**config.mk**
```make
export PLATFORM = ihp-sg13g2
export DESIGN_NAME = led_ws2812_chain
export DESIGN_NICKNAME = d
export VERILOG_FILES = /design/src/rtl/led_ws2812_chain.sv
export SDC_FILE = /design/constraint.sdc
export NUM_CORES = 1
export LEC_CHECK = 0
export CORE_MARGIN = 22
export CORE_UTILIZATION = 60
export DETAILED_ROUTE_END_ITERATION = 6
export DONT_BUFFER_PORTS = 1
export PLACE_DENSITY_LB_ADDON = 0.08
export SLEW_MARGIN = 30
export SYNTH_ARGS = -nofsm -noshare
export SYNTH_HDL_FRONTEND = slang
export SYNTH_SLANG_ARGS = --single-unit
```
**constraint.sdc**
```tcl
create_clock -name clk -period 2.4 [get_ports clk]
set_clock_uncertainty 0.15 [all_clocks]
set_input_delay 0.12 -clock clk [delete_from_list [all_inputs] [get_ports clk]]
set_output_delay 0.12 -clock clk [all_outputs]
set_load 0.03 [all_outputs]
```
**src/rtl/led_ws2812_chain.sv**
```systemverilog
// -----------------------------------------------------------------------------
// led_ws2812_chain
//
// Serial driver for a WS2812-style neopixel chain. Colour words are fetched
// one LED at a time from an upstream LED store and shifted out as a single
// pulse-width-coded line. A 0 bit is high for 1 unit and low for 2 units. A 1
// bit is high for 2 units and low for 1 unit. One unit is nominally 400 ns.
// After the last LED the line is held low for the latch gap, and then a
// completion pulse is issued.
//
// Parameters
//   RESET_UNITS     latch gap length in 400 ns units (>= 1)
//
// Ports
//   clk             system clock
//   reset_n         asynchronous active-low reset
//   divider_400ns   clocks per unit minus 1; sampled at every unit reload
//   update          single-cycle refresh request, honoured only when idle
//   led_data_req    registered request for the colour word of led_number
//   led_number      index of the LED being requested
//   led_data_valid  upstream presents led_data / led_last
//   led_data        colour word {red, green, blue}
//   led_last        qualifies led_data: this LED ends the chain
//   led_chain       serial line, 1 = high
//   busy            high from update acceptance until done
//   done            single-cycle pulse at the end of the latch gap
// -----------------------------------------------------------------------------
module led_ws2812_chain #(
  parameter int unsigned RESET_UNITS = 125
) (
  input  logic        clk,
  input  logic        reset_n,
  input  logic [7:0]  divider_400ns,
  input  logic        update,
  output logic        led_data_req,
  output logic [7:0]  led_number,
  input  logic        led_data_valid,
  input  logic [23:0] led_data,
  input  logic        led_last,
  output logic        led_chain,
  output logic        busy,
  output logic        done
);

  localparam int GAP_W = (RESET_UNITS > 1) ? $clog2(RESET_UNITS) : 1;
  localparam logic [GAP_W-1:0] GAP_LOAD = GAP_W'(RESET_UNITS - 1);

  typedef enum logic [1:0] {
    S_IDLE,
    S_FETCH,
    S_SHIFT,
    S_GAP
  } state_e;

  state_e           state_q;
  logic [7:0]       cnt_q;        // unit counter, ticks at 0
  logic [7:0]       cnt_d;
  logic [1:0]       ph_q;         // unit within the current bit (0..2)
  logic [4:0]       bit_q;        // bit within the current LED (0..23)
  logic [23:0]      shift_q;      // wire-ordered word, MSB goes out first
  logic             last_q;       // LED being shifted ends the chain
  logic [23:0]      hold_q;       // prefetched next word (wire order)
  logic             hold_last_q;
  logic             hold_full_q;
  logic [GAP_W-1:0] gap_q;        // remaining latch-gap units minus 1
  logic             req_q;
  logic [7:0]       num_q;
  logic             chain_q;
  logic             busy_q;
  logic             done_q;

  logic             xfer;
  logic             unit_tick;
  logic             at_last;
  logic [23:0]      cap_word;

  // Wire order is green, red, blue, each MSB first.
  function automatic logic [23:0] wire_order(input logic [23:0] rgb);
    return {rgb[15:8], rgb[23:16], rgb[7:0]};
  endfunction

  assign xfer      = req_q & led_data_valid;
  assign unit_tick = (cnt_q == 8'd0);
  // LED 255 is forced to be last so that led_number never wraps.
  assign at_last   = led_last | (num_q == 8'hFF);
  assign cap_word  = wire_order(led_data);

  // The unit counter only runs while the line is being timed. A transfer out
  // of FETCH restarts it so that the first bit is a full unit wide.
  always_comb begin
    cnt_d = cnt_q;
    unique case (state_q)
      S_FETCH: if (xfer) cnt_d = divider_400ns;
      S_SHIFT,
      S_GAP:   cnt_d = unit_tick ? divider_400ns : (cnt_q - 8'd1);
      default: cnt_d = cnt_q;
    endcase
  end

  always_ff @(posedge clk or negedge reset_n) begin
    if (!reset_n) begin
      state_q     <= S_IDLE;
      cnt_q       <= '0;
      ph_q        <= '0;
      bit_q       <= '0;
      shift_q     <= '0;
      last_q      <= 1'b0;
      hold_q      <= '0;
      hold_last_q <= 1'b0;
      hold_full_q <= 1'b0;
      gap_q       <= '0;
      req_q       <= 1'b0;
      num_q       <= '0;
      chain_q     <= 1'b0;
      busy_q      <= 1'b0;
      done_q      <= 1'b0;
    end else begin
      cnt_q  <= cnt_d;
      done_q <= 1'b0;

      unique case (state_q)
        S_IDLE: begin
          if (update) begin
            state_q     <= S_FETCH;
            num_q       <= 8'd0;
            busy_q      <= 1'b1;
            req_q       <= 1'b1;
            hold_full_q <= 1'b0;
          end
        end

        S_FETCH: begin
          // Line stays low here, so a stall stretches the final low phase.
          if (xfer) begin
            req_q   <= 1'b0;
            shift_q <= cap_word;
            last_q  <= at_last;
            bit_q   <= 5'd0;
            ph_q    <= 2'd0;
            chain_q <= 1'b1;
            state_q <= S_SHIFT;
          end
        end

        S_SHIFT: begin
          if (xfer) req_q <= 1'b0;

          // Prefetched word parks in the holding register unless it arrives
          // exactly on the final tick of bit 23, where it is used directly.
          if (xfer && !(unit_tick && ph_q == 2'd2 && bit_q == 5'd23)) begin
            hold_q      <= cap_word;
            hold_last_q <= at_last;
            hold_full_q <= 1'b1;
          end

          if (unit_tick) begin
            unique case (ph_q)
              2'd0: begin
                ph_q    <= 2'd1;
                chain_q <= shift_q[23];
              end
              2'd1: begin
                ph_q    <= 2'd2;
                chain_q <= 1'b0;
              end
              default: begin
                ph_q <= 2'd0;
                if (bit_q != 5'd23) begin
                  bit_q   <= bit_q + 5'd1;
                  shift_q <= {shift_q[22:0], 1'b0};
                  chain_q <= 1'b1;
                  // Entering bit 23: request the next LED early.
                  if (bit_q == 5'd22 && !last_q) begin
                    num_q <= num_q + 8'd1;
                    req_q <= 1'b1;
                  end
                end else if (last_q) begin
                  state_q <= S_GAP;
                  gap_q   <= GAP_LOAD;
                  chain_q <= 1'b0;
                end else if (hold_full_q) begin
                  shift_q     <= hold_q;
                  last_q      <= hold_last_q;
                  hold_full_q <= 1'b0;
                  bit_q       <= 5'd0;
                  chain_q     <= 1'b1;
                end else if (xfer) begin
                  shift_q <= cap_word;
                  last_q  <= at_last;
                  bit_q   <= 5'd0;
                  chain_q <= 1'b1;
                end else begin
                  // Data not here yet: wait in FETCH with req still high.
                  state_q <= S_FETCH;
                  chain_q <= 1'b0;
                end
              end
            endcase
          end
        end

        S_GAP: begin
          if (unit_tick) begin
            if (gap_q == '0) begin
              state_q <= S_IDLE;
              busy_q  <= 1'b0;
              done_q  <= 1'b1;
            end else begin
              gap_q <= gap_q - GAP_W'(1);
            end
          end
        end

        default: state_q <= S_IDLE;
      endcase
    end
  end

  assign led_data_req = req_q;
  assign led_number   = num_q;
  assign led_chain    = chain_q;
  assign busy         = busy_q;
  assign done         = done_q;

endmodule

```
# Word-level counts from Yosys, hierarchy flattened
# Cells that the tools add are included.
# word_totals
ff_bits	87
input_bits	37
out_inout_bits	12
elab_cells	155
# classes
addsub	4
n_eq_ne	23
muxes	82
bitwise	2
n_reduce_logical	29
# ops
op	n
2-to-1 mux 24 bit	6
2-to-1 mux 8 bit	7
one-hot mux 24 bit (2 select lines)	1
2-to-1 mux 7 bit	6
one-hot mux 8 bit (2 select lines)	2
2-to-1 mux 1 bit	31
2-to-1 mux 5 bit	6
2-to-1 mux 2 bit	12
!= test 2 bit (second input constant)	11
one-hot mux 7 bit (2 select lines)	1
== test 5 bit (second input constant)	2
one-hot mux 1 bit (2 select lines)	5
one-hot mux 5 bit (2 select lines)	1
nonzero test 2 bit	5
!= test 3 bit (second input constant)	3
AND reduction 9 bit	1
adder 8 x 1 -> 8 bit (second input constant)	1
== test 8 bit (second input constant)	1
zero test 8 bit	1
one-hot mux 2 bit (2 select lines)	2
one-hot mux 2 bit (4 select lines)	1
AND reduction 2 bit	4
AND reduction 4 bit	2
subtractor 8 x 1 -> 8 bit (second input constant)	1
18 further kinds	27

# Longest topological paths before layout
# Gate-level depths: netlist of the first run.
# depth
ltp_word	12
ltp_mapped	9
mapped_depth_nobuf	5

# Least setup slack after synthesis of the first run
# OpenSTA, ideal clock, no wires.
# synth_timing
path_type	register to register
startpoint	reg cnt_q[3]
endpoint	reg shift_q[10]
setup_ps	118
arrival_time_ps	1165
t_required_ps	2132
slack_ps	967
stages_incl_launch_ff	9
n_path_buf	3
synth_period_minus_slack_ps	1433
cell_sequence	dfrbpq_1 > or2_1 > buf_2 > or4_1 > nand2_1 > nand4_1 > buf_2 > buf_2 > mux2_1
# synth_between
elab_chain_cells	3
# synth_rtl
element	line_no	rtl
start, declared	56	logic [7:0] cnt_q;
start signal, assigned	118	cnt_q <= cnt_d;
zero test 8 bit	83	assign unit_tick = (cnt_q == 8'd0);
!= test 2 bit (no source line)	n/a	
AND reduction 4 bit (no source line)	n/a	
end signal, assigned	136	shift_q <= cap_word;
end signal, assigned	170	shift_q <= {shift_q[22:0], 1'b0};
end signal, assigned	182	shift_q <= hold_q;
end, declared	60	logic [23:0] shift_q;
# No other way between the ends.
# A chain may end at the register's enable or synchronous reset.

# Worst setup path in the final report of the first run
# layout_timing
startpoint	reg bit_q[3]
endpoint	reg req_q (netlist: led_data_req)
# layout_between
elab_chain_cells	7
word_cells_on_any_way	8
cone_classes	eq/ne (2); mux (5); reduce/logical (1)
# layout_rtl
element	line_no	rtl
start, declared	59	logic [4:0] bit_q;
start signal, assigned	169	bit_q <= bit_q + 5'd1;
== test 5 bit	173	if (bit_q == 5'd22 && !last_q) begin
logical AND 1 bit	173	
2-to-1 mux 1 bit	173	
2-to-1 mux 1 bit (*)	168	if (bit_q != 5'd23) begin
2-to-1 mux 1 bit (*)	157	unique case (ph_q)
2-to-1 mux 1 bit (*)	156	if (unit_tick) begin
one-hot mux 1 bit (3 select lines) (*)	121	unique case (state_q)
end signal, assigned	127	req_q <= 1'b1;
end signal, assigned	135	req_q <= 1'b0;
end signal, assigned	175	req_q <= 1'b1;
end, declared	66	logic req_q;
# Mark *: on every way between the ends. The rest lies on a longest branch, timed or not.

==> flow_summary.ini, run 1 <==
[power]
switching_share_pct = 23.86
fin_total_pwr_uw = 4819
ir_worst_vdd_uv = 14830
p_sw_uw = 1150
combPwrFrac_pct = 21.1
powerDensity_mw_per_mm2 = 492.5
p_int_uw = 3669
p_leak_uw = 0.3412
clkPwrFrac_pct = 18.5
sequentialPowerShare_pct = 60.4

[cells_and_area]
fin_util_pct = 69.03
layout_common_cells = dfrbpq_1 (87), a21oi_1 (77), mux2_1 (59), nor2_1 (46), dlygate4sd3_1 (37)
drive_gt1_share_pct = 4.569
diodes = 0
final_common_cell = dfrbpq_1
fin_nets = 599
design_area_mm2 = 0.009785
area_growth_syn_to_layout_pct = 11.10

[synth]
yosys.area_share.simple_pct = 19.26
synth-seq-cells = 87
synth_area_leaders = dfrbpq_1 (48%), mux2_1 (12%), a21oi_1 (7.9%)
synth_top_area_share_pct = 48.39
ys_seq_area_share_pct = 48.39
syn_area_mm2 = 0.008807
synth_nets = 550
synthMuxAreaShare_pct = 12.38
syn_inst = 513
synth_xor_area_share_pct = 0.6593
synth_comb_area_leader = simple AND/OR/NAND/NOR gates
ys_types = 33
synth_top_area_cell = dfrbpq_1
ys_warn_count = 1
synth-compound-area-share_pct = 14.19
syn_avg_cell_area_um2 = 17.17

[critical_path]
endpoint = led_data_req
cp.required_ps = 2470
worst_path_max_delay_cell = dlygate4sd3_1
r2r_setup_slack_ps = 560
cp_max_fo = 7
critPathLaunchType = register
worstRegToRegCells = 6
worstReg2RegEnd = led_data_req
cp.arrival_ps = 1910
path_cells = nand3b_1 -> nor4_1 -> nand2_1 -> a21oi_1 -> a21o_1 -> dlygate4sd3_1
endpoint_kind = register
max_stage_delay_ps = 370
rr_startpoint = bit_q[3]
critical_path.startpoint = bit_q[3]
crit_type = reg -> reg

[routing]
wl_per_cell_um = 27.94
wl_mm = 15.90
drc = 0
vias = 3868
detail-route-antenna-nets = 0
first_pass_iters = 4
avgViaCountPerCell = 6.798
drt_iter0_markers = 236

[outcome]
violations = max-fanout violations
status = complete, but fails checks

[clocking]
post-cts-setup-buffers = 0
clk_latency_ps = 340
clockRootBuffer = buf_4
cts_max_level = 4
cts_tree = built
clock_sinks = 87
clockBufferDepth = 2
cts_buffers = 17
cts_resized = 0
clk_pin_slew_ps = 40

[die]
io_pins = 49
die_area_mm2 = 0.02728
start_util_pct = 62.14
die_w_um = 165.2
die_y_um = 165.2
core_area_mm2 = 0.01417
std_cell_rows = 31
num_tap_cells = 0

[timing]
relSlewSlack_pct = 83.83
min_period_ps = 1845
rsz0062_at_grt = no
setup_tns_ps = 0
max_clock_freq_mhz = 542.1
tightest_slew_ps = 405.6
slew_viol_final = 0
drv_fanout = 2
finalSetupViolations = 0
hold_viol = 0
hold_ws_ps = 92.03
min_period_over_period_pct = 76.86

[placement]
dp.final_hpwl_mm = 11.38
routabilityCongestion = 0.4969
place_area_mm2 = 0.008695
portBuffers = 0

[grt]
grt_max_degree = 88
grt.overflow.total = 0
grt_pass1_vias = 3995
grt_pass1_wl_mm = 26.01
track_usage_pct = 8.349
antenna_found_initial = 0

[min_path]
hold_start = led_data_valid
hp-class = in -> reg

[flow_run]
cap_violations = 0
## metrics by stage
step	setup slack, ps	instances
2_1_floorplan	967.2	513
3_3_place_gp	581.8	505
3_5_place_dp	577.3	505
4_1_cts	573.9	567
5_1_grt	396.6	569
6_report	555.3	569
## critical path, delay by kind of cell, from the launching register on
| kind | cells | cell delay, ps |
|---|---|---|
| AND/OR/NAND/NOR | 3 | 810 |
| buffers and inverters | 1 | 370 |
| flip-flops | 1 | 210 |
| AO/OA/AOI/OAI | 2 | 180 |
## worst min-delay path by stage
stage | endpoint | depth (start not counted)
global placement | led_number[4] | 0
global route | state_q[1] | 4
CTS | led_number[4] | 0
detailed placement | led_number[4] | 0
finish | state_q[1] | 4
floorplan | bit_q[0] | 0
## cells in the mapped netlist (all sizes together)
master  count
a21o       11
a21oi      77
a221oi      2
a22oi       6
and2        7
and3       27
and4        4
buf        43
dfrbpq     87
inv        15
mux2       60
nand2      22
nand2b      9
nand3      11
nand3b      4
nand4       3
nor2       46
nor2b       3
nor3       11
nor4       10
o21ai      35
or2         5
or3         6
or4         5
xnor2       3
xor2        1
## routing by layer
layer,part of all wire [%],vias up,routed length (µm),global-route usage (%)
Metal2,56,1789,8829,22.21
Metal4,2.9,0,466,0.2044
Metal3,42,87,6601,12.20
Metal1,-,1992,-,-
Metal5,0,-,0,0
## power by group through the flow
| stage | clock network, µW | registers (µW) | logic [µW] |
|---|---|---|---|
| after global routing | 964 | 2960 | 1130 |
| after floorplan | 0 | 2840 | 804 |
| final | 892 | 2910 | 1020 |
| after CTS | 901 | 2910 | 990 |
| after global placement | 0 | 2920 | 902 |
| after detailed placement | 0 | 2930 | 941 |
## state kept, by name (all words and copies together) (netlist names)
name / flops
last_q: 1
bit_q: 5
state_q: 2
gap_q: 7
busy: 1
done: 1
hold_full_q: 1
cnt_q: 8
hold_q: 24
shift_q: 24
ph_q: 2
led_data_req: 1
led_chain: 1
hold_last_q: 1
led_number: 8
## area by class of cell
cell class,instances,area [µm²]
Fill cell,629,4389
Sequential cell,87,4262
Multi-Input combinational cell,368,4095
Timing Repair Buffer,73,905.4
Clock buffer,17,391.9
Inverter,15,81.65
Clock inverter,9,48.99
## kinds of logic (layout without fill, tap and decap cells)
group | count (synthesis) | count (layout)
XOR/XNOR | 4 | 4
flip-flops | 87 | 87
buffers and inverters | 58 | 114
AO/OA/AOI/OAI | 131 | 131
AND/OR/NAND/NOR | 173 | 173
multiplexers | 60 | 60
## what timing repair did
action,in CTS,in global routing
endpoints found under the setup margin,0,0
hold buffers,36,2
hold endpoints to repair,153,87
Power figures use the tool's default switching activity.
==> run 2: changes to the inputs <==
- CORE_UTILIZATION: 60 -> 57
- clock period: 2.4 -> 1.55 ns (I/O delays scaled with it)
==> run 2 against run 1 <==
The run ends with negative hold slack, max-fanout violations unresolved. Combinational power increased by 92%. Cell count increased by 11%. Die area increased by 3.8%. Sequential share of layout area decreased by 2.6 points. Sequential power increased by 51%. Clock-buffer cell count unchanged. Global-route usage decreased by 0.22 points. Core utilization increased by 0.45 points. Register-to-register slack got worse by 500 ps. Critical path depth increased by 2. Critical path type unchanged. Highest routed layer unchanged.
==> flow_summary.ini, run 2 (synthesized netlist as in run 1, its figures left out) <==
[critical_path]
cp.required_ps = 1620
cp_max_fo = 5
cpMostUsedCell = buf_4
critPathLaunchType = register
path_cells = or3_1 -> buf_8 -> buf_4 -> nor4_1 -> a22oi_1 -> buf_4 -> nand3b_1 -> a21oi_1
endpoint_kind = register
worst_path_max_delay_cell = nor4_1
crit_type = reg -> reg
worstRegToRegCells = 8
r2r_setup_slack_ps = 50
worstReg2RegEnd = bit_q[4]
path_delay_family = simple AND/OR/NAND/NOR gates
rr_startpoint = cnt_q[5]
cp.arrival_ps = 1560
path_buf_inv = 3
max_stage_delay_ps = 240

[timing]
slew_viol_final = 0
min_period_ps = 1497
hold_viol = 87
hold_ws_ps = -312.2
tightest_slew_ps = 344.5
min_period_over_period_pct = 96.60
relSlewSlack_pct = 86.26
finalSetupViolations = 0
max_clock_freq_mhz = 667.9
drv_fanout = 1
rsz0062_at_grt = yes

[cells_and_area]
layout.cells.non_filler = 633
fin_nets = 663
design_area_mm2 = 0.01041
drive_gt1_share_pct = 9.637
diodes = 0
area_growth_syn_to_layout_pct = 18.19
layout_common_cells = dfrbpq_1 (87), a21oi_1 (76), buf_1 (72), mux2_1 (59), nor2_1 (46)
top_regs = hold_q: 24 flops, shift_q: 24 flops
final_common_cell = dfrbpq_1

[die]
num_tap_cells = 0
io_pins = 49
start_util_pct = 58.79
std_cell_rows = 32
die_area_mm2 = 0.02832
die_y_um = 168.3
core_area_mm2 = 0.01498
die_w_um = 168.3

[routing]
first_pass_iters = 4
avgViaCountPerCell = 6.517
drc = 0
vias = 4125
drt_iter0_markers = 210
wl_mm = 16.75
detail-route-antenna-nets = 0
wl_per_cell_um = 26.46

[grt]
antenna_found_initial = 0
grt_max_degree = 88
grt_pass1_vias = 4202
grt_pass1_wl_mm = 26.75
grt.overflow.total = 0
track_usage_pct = 8.127

[flow_run]
cap_violations = 0

[placement]
dp.final_hpwl_mm = 12.10
portBuffers = 0
place_area_mm2 = 0.009170
place_inst = 564
routabilityCongestion = 0.4987

[outcome]
status = complete, but fails checks
violations = negative hold slack, max-fanout violations

[clocking]
clock_sinks = 87
cts_max_level = 4
clockRootBuffer = buf_4
cts_buffers = 17
cts_tree = built
clockBufferDepth = 2
holdBufCountCts = 35
clk_pin_slew_ps = 40
clk_latency_ps = 340

[power]
fin_total_pwr_uw = 7720
p_leak_uw = 0.3564
powerDensity_mw_per_mm2 = 741.6
ir_worst_vdd_uv = 17430

[min_path]
hp-class = in -> async
run 2: area by class of cell:
class                      count  area (µm²)
sequential                    87        4262
multi-input combinational    368        4139
clock buffer                  17       391.9
clock inverter                 9       48.99
timing repair buffer         137        1486
inverter                      15       81.65
fill                         692        4570
run 2: through the flow:
stage | setup WS (ps) | hold slack, ps | utilization (%) | setup TNS [ps]
floorplan | 117.2 | 24.51 | - | 0
CTS | 1.373 | -292.8 | 68.24 | 0
global route | -26.78 | -326.2 | 69.49 | -49.42
finish | 52.76 | -312.2 | 69.49 | 0
global placement | -199.4 | 57.75 | 61.22 | -4444
detailed placement | -240.0 | 58.56 | 61.22 | -5812
run 2: repair_timing:
item | in CTS | in global routing
endpoints found under the setup margin | 55 | 56
setup buffers | 3 | 5
pin swaps | 1 | 6
gates resized for setup | 4 | 31
endpoints found under the hold margin | 156 | 87
run 2: per-layer routing:
metal | share of wire (%) | routed length, µm | vias up | global-route usage, %
Metal1 | - | - | 2126 | -
Metal2 | 56 | 9374 | 1906 | 21.41
Metal3 | 41 | 6937 | 93 | 12.08
Metal4 | 2.6 | 436 | 0 | 0.1441
Metal5 | 0 | 0 | - | 0
run 2: how the worst max path moves through the flow:
stage / start / to / slack [ps] / cells past startpoint
after CTS: cnt_q[0] / state_q[0] / 1 / 8
final: cnt_q[5] / bit_q[4] / 50 / 8
after detailed placement: cnt_q[0] / shift_q[21] / -240 / 6
after floorplan: cnt_q[3] / shift_q[10] / 120 / 8
after global routing: cnt_q[5] / bit_q[4] / -30 / 8
after global placement: cnt_q[0] / shift_q[19] / -200 / 6
run 2: report_power, final:
part,switching (µW),total [µW],internal (µW)
Combinational,972,1960,988
Sequential,292,4380,4090
Clock,585,1380,796
Total,1850,7720,5870
==> run 3: changes to the inputs <==
- BUFFER_PORTS_ARGS: not set -> -buffer_cell sg13g2_buf_4
- CORE_MARGIN: 22 -> 20
- CORE_UTILIZATION: 57 -> 54
- DONT_BUFFER_PORTS: 1 -> not set
==> run 3 against run 2 <==
Non-clock buffer count rose by 39. Clock power barely moved. Critical endpoint is now shift_q[6]. Via count rose by 2.7%. Sequential share of layout area fell by 2.0 points. Worst hold slack improved by 460 ps. Routed wire length rose by 0.49%. Register-to-register slack barely moved. Clock-buffer cell count did not move. Combinational power fell by 2%. The flow finishes with violations (max-fanout violations). Global-route usage rose by 0.14 points.
==> flow_summary.ini, run 3 (synthesized netlist as in run 1, its figures left out) <==
[critical_path]
crit_type = reg -> reg
critPathLaunchType = register
rr_startpoint = cnt_q[1]
worstRegToRegCells = 7
cp.arrival_ps = 1560
cp.required_ps = 1620
endpoint_kind = register
critical_path.startpoint = cnt_q[1]
cp_max_fo = 8

[clocking]
clk_pin_slew_ps = 30
clockRootBuffer = buf_4
cts_tree = built
clk_latency_ps = 330
clockBufferDepth = 2
clock_sinks = 87
cts_buffers = 17
cts_max_level = 4

[die]
io_pins = 49
die_w_um = 167.7
die_y_um = 167.7
num_tap_cells = 0
die_area_mm2 = 0.02813
start_util_pct = 55.51
core_area_mm2 = 0.01587
std_cell_rows = 33

[routing]
drc = 0
drt_iter0_markers = 281
first_pass_iters = 4
wl_mm = 16.83
avgViaCountPerCell = 6.307
detail-route-antenna-nets = 0
wl_per_cell_um = 25.04
vias = 4238

[timing]
min_period_ps = 1492
max_clock_freq_mhz = 670.3
hold_viol = 0
drv_fanout = 1
hold_ws_ps = 152.2
slew_viol_final = 0
finalSetupViolations = 0
tightest_slew_ps = 305.3
min_period_over_period_pct = 96.25
relSlewSlack_pct = 87.83
worst_slack_ps = 58.17

[cells_and_area]
layout_common_cells = dfrbpq_1 (84), a21oi_1 (77), buf_1 (68), mux2_1 (59), buf_4 (52)
top_regs = hold_q: 24 flops, shift_q: 24 flops
fin_nets = 702
final_common_cell = dfrbpq_1
area_growth_syn_to_layout_pct = 24.54
drive_gt1_share_pct = 15.33
layout.cells.non_filler = 672
diodes = 0

[placement]
place_inst = 599
portBuffers = 48
dp.final_hpwl_mm = 12.74
routabilityCongestion = 0.4904
pre_cts_slack_ps = 36.23

[grt]
grt_max_degree = 17
grt.overflow.total = 0
grt_pass1_vias = 4275
track_usage_pct = 8.263
antenna_found_initial = 0
grt_pass1_wl_mm = 27.09

[min_path]
holdPathStages = 2
hold_start = shift_q[0]
hp-class = reg -> reg

[power]
fin_total_pwr_uw = 7742
ir_worst_vdd_uv = 7272
p_leak_uw = 0.3860
powerDensity_mw_per_mm2 = 705.8

[outcome]
violations = max-fanout violations
status = complete, but fails checks

[flow_run]
cap_violations = 0
run 3: cell count changes in the layout (fill, tap and decap cells not counted), sizes merged:
cell | previous run | this run
dlygate4sd3 | 35 | 36
buf | 119 | 157
run 3: layout make-up:
class / count / area [µm²]
Multi-Input combinational cell: 368 / 4122
Sequential cell: 87 / 4267
Inverter: 15 / 81.65
Clock buffer: 17 / 391.9
Clock inverter: 9 / 48.99
Fill cell: 743 / 4899
Timing Repair Buffer: 176 / 2056
run 3: worst paths after layout:
path	to	slack, ps
min in group asynchronous	led_number[2]	170
max reg2reg	shift_q[6]	60
min	shift_q[0]	150
max in group asynchronous	shift_q[6]	560
max	shift_q[6]	60
min reg2reg	shift_q[0]	150
run 3: timing repair:
action	in CTS	in global routing
endpoints found under the hold margin	82	0
hold buffers	36	0
endpoints found under the setup margin	0	46
resized for setup	0	14
setup buffers	0	11
run 3: metrics by stage:
stage / setup TNS [ps] / cell area [µm²] / util (%)
after floorplan: 0 / 8807 / -
after global placement: 0 / 9807 / 61.81
after detailed placement: 0 / 9807 / 61.81
after CTS: 0 / 10840 / 68.29
after global routing: -66.36 / 10970 / 69.13
final: 0 / 10970 / 69.13
run 3: per-layer routing:
layer   vias to the layer above  wire length [µm]  GRT usage [%]
Metal1                     2212                 -              -
Metal2                     1894              9364          22.36
Metal3                      129              6816          11.83
Metal4                        3               621         0.1778
Metal5                        -                28              0
run 3: report_power, final:
part / total (µW) / switching [µW] / internal, µW
logic: 1920 / 928 / 992
clock network: 1380 / 587 / 795
registers: 4440 / 349 / 4090
total: 7740 / 1860 / 5880
run 3: critical path, stage by stage (launching register included):
cell,delay (ps)
dfrbpq_2,200
or3_2,210
or4_1,230
nand2_1,50
nand4_1,150
buf_8,130
buf_4,100
mux2_1,140
